[src/rtl/trace_commit_buffer.sv]
// trace_commit_buffer
// Captures one trace record per instruction retire (rising edge of
// instr_change) holding the retiring PC, IR and the last register-file write
// since the previous retire. Records are queued in a DEPTH-entry FIFO and
// streamed as 4-word packets over a valid/ready interface. Commits that find
// the FIFO full (with no pop on the same edge) are counted in a saturating
// drop counter.
//
// Ports:
//   clk_in, reset           clock, asynchronous active-low reset
//   trace_en                capture enable; disabled commits are ignored
//   instr_change            commit strobe, rising edge marks a retire
//   pc, instr               PC / IR of the retiring instruction
//   rf_we/rf_waddr/rf_wdata register-file write port being tracked
//   out_data/out_valid/out_ready/out_last  packet stream (W0..W3)
//   level                   records currently stored
//   drop_cnt                saturating count of commits lost to a full FIFO
//
// Optional feature: define TRACE_PC_FILTER_EN to add filt_lo/filt_hi; only
// commits with filt_lo <= pc <= filt_hi (unsigned) are captured.
module trace_commit_buffer #(
  parameter int DATA_W  = 32,
  parameter int DEPTH   = 16,
  parameter int RADDR_W = 5,
  parameter int CNT_W   = 16
) (
  input  logic                       clk_in,
  input  logic                       reset,
  input  logic                       trace_en,
  input  logic                       instr_change,
  input  logic [DATA_W-1:0]          pc,
  input  logic [DATA_W-1:0]          instr,
  input  logic                       rf_we,
  input  logic [RADDR_W-1:0]         rf_waddr,
  input  logic [DATA_W-1:0]          rf_wdata,
`ifdef TRACE_PC_FILTER_EN
  input  logic [DATA_W-1:0]          filt_lo,
  input  logic [DATA_W-1:0]          filt_hi,
`endif
  output logic [DATA_W-1:0]          out_data,
  output logic                       out_valid,
  input  logic                       out_ready,
  output logic                       out_last,
  output logic [$clog2(DEPTH):0]     level,
  output logic [CNT_W-1:0]           drop_cnt
);

  localparam int PTR_W = $clog2(DEPTH);
  localparam int LVL_W = PTR_W + 1;
  localparam logic [LVL_W-1:0] FULL_LVL = LVL_W'(DEPTH);

  typedef struct packed {
    logic [DATA_W-1:0]  pc;
    logic [DATA_W-1:0]  instr;
    logic               wb_v;
    logic [RADDR_W-1:0] wb_a;
    logic [DATA_W-1:0]  wb_d;
  } rec_t;

  typedef enum logic [2:0] {S_IDLE, S_W0, S_W1, S_W2, S_W3} state_t;

  logic               chg_q;
  logic               wb_v_q;
  logic [RADDR_W-1:0] wb_a_q;
  logic [DATA_W-1:0]  wb_d_q;
  logic [PTR_W-1:0]   wr_ptr_q, rd_ptr_q;
  logic [LVL_W-1:0]   level_q, level_d;
  logic [CNT_W-1:0]   drop_cnt_q;
  state_t             state_q, state_d;
  rec_t               mem_q [DEPTH];

  logic commit_edge, pc_ok, capture, full, pop, push, drop, rf_hit;
  rec_t head;

  // A retire edge always consumes the tracker; the PC filter only decides
  // whether the record is kept.
  assign commit_edge = instr_change & ~chg_q & trace_en;
`ifdef TRACE_PC_FILTER_EN
  assign pc_ok = (pc >= filt_lo) && (pc <= filt_hi);
`else
  assign pc_ok = 1'b1;
`endif
  assign capture = commit_edge & pc_ok;
  assign rf_hit  = rf_we && (rf_waddr != '0);
  assign full    = (level_q == FULL_LVL);
  assign pop     = (state_q == S_W3) && out_ready;
  assign push    = capture && (!full || pop);
  assign drop    = capture && full && !pop;
  assign head    = mem_q[rd_ptr_q];

  // NOTE: all state uses non-blocking assignments so every register samples
  // the pre-edge values of the others, independent of statement order.
  always_ff @(posedge clk_in or negedge reset) begin
    if (!reset) begin
      chg_q      <= 1'b0;
      wb_v_q     <= 1'b0;
      wb_a_q     <= '0;
      wb_d_q     <= '0;
      wr_ptr_q   <= '0;
      rd_ptr_q   <= '0;
      level_q    <= '0;
      drop_cnt_q <= '0;
      state_q    <= S_IDLE;
    end else begin
      chg_q   <= instr_change;
      level_q <= level_d;
      state_q <= state_d;
      // A write on the commit edge lands in the freshly cleared tracker.
      if (commit_edge) begin
        wb_v_q <= rf_hit;
        wb_a_q <= rf_hit ? rf_waddr : '0;
        wb_d_q <= rf_hit ? rf_wdata : '0;
      end else if (rf_hit) begin
        wb_v_q <= 1'b1;
        wb_a_q <= rf_waddr;
        wb_d_q <= rf_wdata;
      end
      if (push) wr_ptr_q <= wr_ptr_q + 1'b1;
      if (pop)  rd_ptr_q <= rd_ptr_q + 1'b1;
      if (drop && (drop_cnt_q != '1)) drop_cnt_q <= drop_cnt_q + 1'b1;
    end
  end

  // NOTE: record storage has no reset; level/pointers alone define which
  // entries are valid, so clearing the array would only cost logic.
  always_ff @(posedge clk_in) begin
    if (push) mem_q[wr_ptr_q] <= '{pc: pc, instr: instr, wb_v: wb_v_q,
                                   wb_a: wb_a_q, wb_d: wb_d_q};
  end

  always_comb begin
    level_d = level_q;
    case ({push, pop})
      2'b10:   level_d = level_q + 1'b1;
      2'b01:   level_d = level_q - 1'b1;
      default: level_d = level_q;
    endcase
  end

  // NOTE: every combinational output gets a default first so no path
  // through the case statement can infer a latch.
  always_comb begin
    state_d   = state_q;
    out_valid = 1'b0;
    out_last  = 1'b0;
    out_data  = '0;
    case (state_q)
      S_IDLE: if (level_q != '0) state_d = S_W0;
      S_W0: begin
        out_valid = 1'b1;
        out_data  = head.pc;
        if (out_ready) state_d = S_W1;
      end
      S_W1: begin
        out_valid = 1'b1;
        out_data  = head.instr;
        if (out_ready) state_d = S_W2;
      end
      S_W2: begin
        out_valid                = 1'b1;
        out_data[DATA_W-1]       = head.wb_v;
        out_data[RADDR_W-1:0]    = head.wb_a;
        if (out_ready) state_d = S_W3;
      end
      S_W3: begin
        out_valid = 1'b1;
        out_last  = 1'b1;
        out_data  = head.wb_d;
        // level_q still counts the record being popped here.
        if (out_ready) state_d = (level_q > LVL_W'(1)) ? S_W0 : S_IDLE;
      end
      default: state_d = S_IDLE;
    endcase
  end

  assign level    = level_q;
  assign drop_cnt = drop_cnt_q;

endmodule

[config.mk]
export PLATFORM = ihp-sg13g2
export DESIGN_NAME = trace_commit_buffer
export DESIGN_NICKNAME = d
export VERILOG_FILES = /design/src/rtl/trace_commit_buffer.sv
export SDC_FILE = /design/constraint.sdc
export NUM_CORES = 2
export LEC_CHECK = 0
export ABC_AREA = 1
export BUFFER_PORTS_ARGS = -buffer_cell sg13g2_buf_2
export CORE_AREA = 22 22 659 535
export DETAILED_ROUTE_END_ITERATION = 16
export DIE_AREA = 0 0 681 557
export PLACE_DENSITY = 0.63
export SYNTH_ARGS = -nofsm -noshare
export SYNTH_HDL_FRONTEND = slang
export SYNTH_SLANG_ARGS = --single-unit
[constraint.sdc]
create_clock -name clk_in -period 2.3 [get_ports clk_in]
set_input_delay 0 -clock clk_in [delete_from_list [all_inputs] [get_ports clk_in]]
set_output_delay 0 -clock clk_in [all_outputs]
set_load 0.03 [all_outputs]
### Word-level counts from Yosys, hierarchy flattened

Memories as Yosys holds them, arrays and structs flattened.
Cells that the tools add are included.
Widths: inputs -> output; s select.

* magnitude comparators: 1
* reductions and logical operators: 16
* equal/unequal tests: 13
* add/sub/neg operators: 5
* bitwise gates (word level): 3
* muxes and demuxes: 23

Operator list (number)
* $mux 32: 3
* $pmux 26 s3: 1
* $pmux 5 s4: 1
* $add 16x1->16 const B: 1
* $ne 16x16->1 const B: 1
* $mux 3: 5
* $mux 5: 3
* $pmux 3 s5: 1
* $ne 2x2->1 const B: 5
* $pmux 5 s2: 1
* $reduce_bool 5->1: 2
* $add 4x1->4 const B: 2
* $mux 1: 7
* $eq 3x2->1 const B: 2
* $logic_and 1x1->1: 6
* $add 5x1->5 const B: 1
* $eq 5x5->1 const B: 1
* $gt 5x1->1 const B: 1
* $reduce_and 5->1: 1
* $sub 5x1->5 const B: 1
* $pmux 1 s4: 1
* $reduce_bool 2->1: 2
* $reduce_or 4->1: 1
* $eq 3x1->1 const B: 1
* 8 further kinds: 10

* RAM bits: 1632
* word-level logic and storage cells: 71
* memories kept: 1
* register bits: 71
* input port bits: 107
* output and inout port bits: 55

Memory list
* mem_q: words 16, width 102, read ports 1, clocked after Yosys merged registers in 0, write ports 1, RTL line 70 `rec_t mem_q [DEPTH];`

### Longest topological paths before layout

* depth after elaboration: 6
* depth in mapped cells: 19
* depth with buffers taken out: 12

### Least setup slack after synthesis

No wires, ideal clock.

* path kind: register to register
* start point: register drop_cnt_q[0] (netlist: drop_cnt[0])
* end point: register drop_cnt_q[5] (netlist: drop_cnt[5])
* clock period less this slack: 1720 ps
* data required time: 2181 ps
* buffers on the path: 6
* data arrival time: 1602 ps
* path slack: 580 ps
* setup time: 119 ps
* stages on the path, launching flop included: 17
* cell sequence: dfrbpq_1 > buf_8 > nand2_2 > nor3_2 > nand4_1 > buf_4 > nor3_2 > nand3_1 > buf_4 > nor3_2 > nand3_1 > buf_4 > nand2_2 > buf_8 > buf_16 > nand2_2 > nand2_2

* cells in the longest elaborated chain, start to end: 2
* elaborated cells on any way between the ends: 3
* those cells by class: 1 x add/sub; 1 x eq/ne; 1 x reduce/logical

Ends and longest elaborated chain
* start, declared: RTL line 68 `logic [CNT_W-1:0] drop_cnt_q;`
* start signal, assigned: RTL line 120 `if (drop && (drop_cnt_q != '1)) drop_cnt_q <= drop_cnt_q + 1'b1;`
* parallel branches: the longest is 2 deep, another holds $add 16x1->16

Parallel ways; which one is timed is not known.
A chain may end at the register's enable or synchronous reset.

### Final worst setup path

* start point: input port rf_waddr[2]
* end point: register wb_d_q[20]

* cells in the longest elaborated chain, start to end: 4
* elaborated cells on any way between the ends: 5
* those cells by class: 2 x mux; 3 x reduce/logical

Ends and longest elaborated chain
* start, declared: RTL line 34 `input logic [RADDR_W-1:0] rf_waddr,`
* $reduce_bool 5->1 *: RTL line 84 `assign rf_hit = rf_we && (rf_waddr != '0);`
* $logic_and 1x1->1 *: RTL line 84
* $mux 32: RTL line 112 `wb_d_q <= rf_hit ? rf_wdata : '0;`
* $mux 32: RTL line 109 `if (commit_edge) begin`
* end signal, assigned: RTL line 112
* end signal, assigned: RTL line 116 `wb_d_q <= rf_wdata;`
* end, declared: RTL line 65 `logic [DATA_W-1:0] wb_d_q;`

Mark *: on every way between the ends. The rest lies on a longest branch, timed or not.

==> impl_metrics.json <==
{
  "status": "finished, violations left",
  "violations": "max-fanout violations",
  "cp_max_fo": 8,
  "fin_crit_ps": 2250,
  "final_area_mm2": 0.181,
  "setup_ws_ps": 48.1,
  "yosysSeqAreaShare_pct": 56.1,
  "die_w_um": 681,
  "drv_fanout": 1,
  "final_cell_mix": "nand2_1, dfrbpq_1, o21ai_1",
  "period_share_pct": 97.9,
  "regArea_mm2": 0.0834,
  "fmax_mhz": 444,
  "clkSlewWorstSetupHoldPaths_ps": 30,
  "rsz0062_at_grt": "true",
  "hold_class": "in2reg",
  "synth_top_cell_by_area": "dfrbpq_1",
  "die_area_mm2": 0.379,
  "clock_sinks": 1703,
  "place.detailed.hpwl_mm": 269,
  "drv_cap": 0,
  "multiInputGateArea_mm2": 0.0533,
  "synthDistinctLibCells": 33,
  "grtUsagemetal3_pct": 20.9,
  "firstDrtPassIters": 7,
  "grt_usage_pct": 11.7,
  "htreeDepth": 5,
  "finalPower_mw": 113,
  "synth-seq-cells": 1703,
  "cts-buffers-inserted": 262,
  "ys_warn_count": 1,
  "place_inst": 11183,
  "die_height_um": 557,
  "grt_pass1_vias": 69501,
  "cts_tree": "built",
  "slew_headroom_pct": 81.1,
  "ant_nets": 0,
  "hold_viol": 0,
  "leakagePower_nw": 10100,
  "slew_violations": 0,
  "place.gp.congestion": 0.494,
  "pre_cts_slack_ps": -166,
  "setup_viol": 0,
  "drt-total-wl_mm": 355,
  "final_cells": 11660,
  "grt_max_degree": 17,
  "cp.arrival_ps": 2590,
  "worstSetupEndpointType": "flop",
  "core-area_mm2": 0.325,
  "synth.top_cell.area_share_pct": 56.1,
  "clockRootBuffer": "buf_16",
  "netlist_instances": 8822,
  "grt_overflow_total": 0,
  "tap_cells": 0,
  "p_per_area_mw_per_mm2": 622,
  "vias": 68849,
  "drc_errors": 0,
  "final_nets": 11757,
  "use_metal2_pct": 25.9,
  "timing.hold.ws_ps": 137,
  "rows": 135,
  "io_pins": 162,
  "cts_buffer_depth": 4,
  "final_common_cell": "nand2_1",
  "fin_setup_tns_ps": 0,
  "vdd_ir_drop_max_mv": 24.7,
  "wire_per_inst_um": 30.5,
  "diodes": 0,
  "avgSynthCellArea_um2": 16.9,
  "cp_data_required_time_ps": 2640,
  "skew_ps": 17.3,
  "layout-drive-gt1-share_pct": 9.50,
  "fillers": 17459,
  "fin_util_pct": 55.7,
  "worstMarginPinSlew_ps": 474,
  "antenna_found_initial": 3,
  "cp-start-kind": "primary input",
  "grt_pass1_wl_mm": 523,
  "yosys-top-cells-area": "dfrbpq_1, o21ai_1, nand2_1, nand3_1, nand2b_1",
  "viasPerCell": 5.90,
  "io_buffers": 161,
  "drtIter0Drc": 3713,
  "use_metal4_pct": 0.242,
  "insertion_delay_ps": 460,
  "syn_area_mm2": 0.149,
  "top_usage_layer": "Metal2",
  "post_dp_cell_area_mm2": 0.163,
  "area_growth_syn_to_layout_pct": 21.6,
  "critPathKind": "in2reg",
  "floorplan.initialDensity_pct": 45.8
}
-- layer usage --
| layer | vias to the layer above | wire, µm |
|---|---|---|
| Metal3 | 1563 | 173000 |
| Metal1 | 35040 | - |
| Metal2 | 32232 | 171000 |
| Metal4 | 14 | 11100 |
| Metal5 | - | 335 |
-- cell families (layout without fill, tap and decap cells) --
logic type	after synthesis	in the layout	synth area share, %
multiplexers	6	6	0.0732
other	1	1632	0.00488
buffers and inverters	979	2186	8.42
XOR/XNOR	16	16	0.156
AO/OA/AOI/OAI	2206	2206	13.7
flip-flops	1703	1703	56.1
AND/OR/NAND/NOR	3911	3911	21.6
-- cells in the mapped netlist --
library cell and count:
a21o_1 7, a21oi_1 374, a221oi_1 6, a22oi_1 141, buf_1 434, buf_16 1
buf_2 12, buf_4 87, buf_8 305, dfrbpq_1 1703, inv_1 138, inv_2 1
inv_4 1, mux2_1 6, nand2_1 1939, nand2_2 23, nand2b_1 801, nand3_1 1058
nand3b_1 9, nand4_1 2, nor2_1 21, nor2_2 5, nor2b_1 9, nor3_1 4
nor3_2 5, nor4_1 3, o21ai_1 1678, or2_1 1, or3_1 26, or4_1 5
tiehi 1, xnor2_1 13, xor2_1 3
-- worst max-delay path, cell delays in order --
cell           delay [ps]
dlygate4sd3_1         370
buf_2                  80
dlygate4sd3_1         370
inv_1                  60
nand3_1               340
buf_1                 240
buf_1                 190
nand3_1                70
dlygate4sd3_1         390
o21ai_1                60
dlygate4sd3_1         400
-- final cells by class --
type	count	area share (%)
tie	1632	6.55
timing repair buffer	1772	10.6
clock buffer	273	6.85
clock inverter	1	0.00301
inverter	140	0.449
multi-input combinational	6139	29.4
sequential	1703	46.1
-- path summary, 6_finish.rpt --
check | cells past startpoint | to | slack (ps) | from
setup / recovery | 11 | wb_d_q[20] | 50 | rf_waddr[2]
hold reg to reg | 2 | mem_q[0][52] | 290 | mem_q[0][52]
max in group asynchronous | 5 | wb_d_q[19] | 1380 | reset
hold / removal | 4 | wb_d_q[19] | 140 | rf_wdata[19]
setup reg to reg | 14 | mem_q[14][50] | 150 | state_q[1]
min in group asynchronous | 3 | wb_d_q[30] | 290 | reset
-- power by group --
part / total [mW] / internal, mW / switching, mW
clock: 26.5 / 17.3 / 9.20
combinational: 28.6 / 12.3 / 16.4
sequential: 57.4 / 53.9 / 3.53
total: 113 / 83.4 / 29.1
-- registers in the layout, indices dropped and copies added, names as in the netlist, 3 cells and up --
register	count
wr_ptr_q	4
level	5
wb_a_q	5
rd_ptr_q	4
mem_q	1632
drop_cnt	16
state_q	3
wb_d_q	32
-- timing repair --
item | CTS | global route
pin swaps | 46 | 95
setup buffers | 5 | 10
hold buffers | 188 | 0
setup endpoints to repair | 122 | 522
gates resized for setup | 323 | 246
endpoints found under the hold margin | 833 | 0
(Power assumes the default switching activity.)
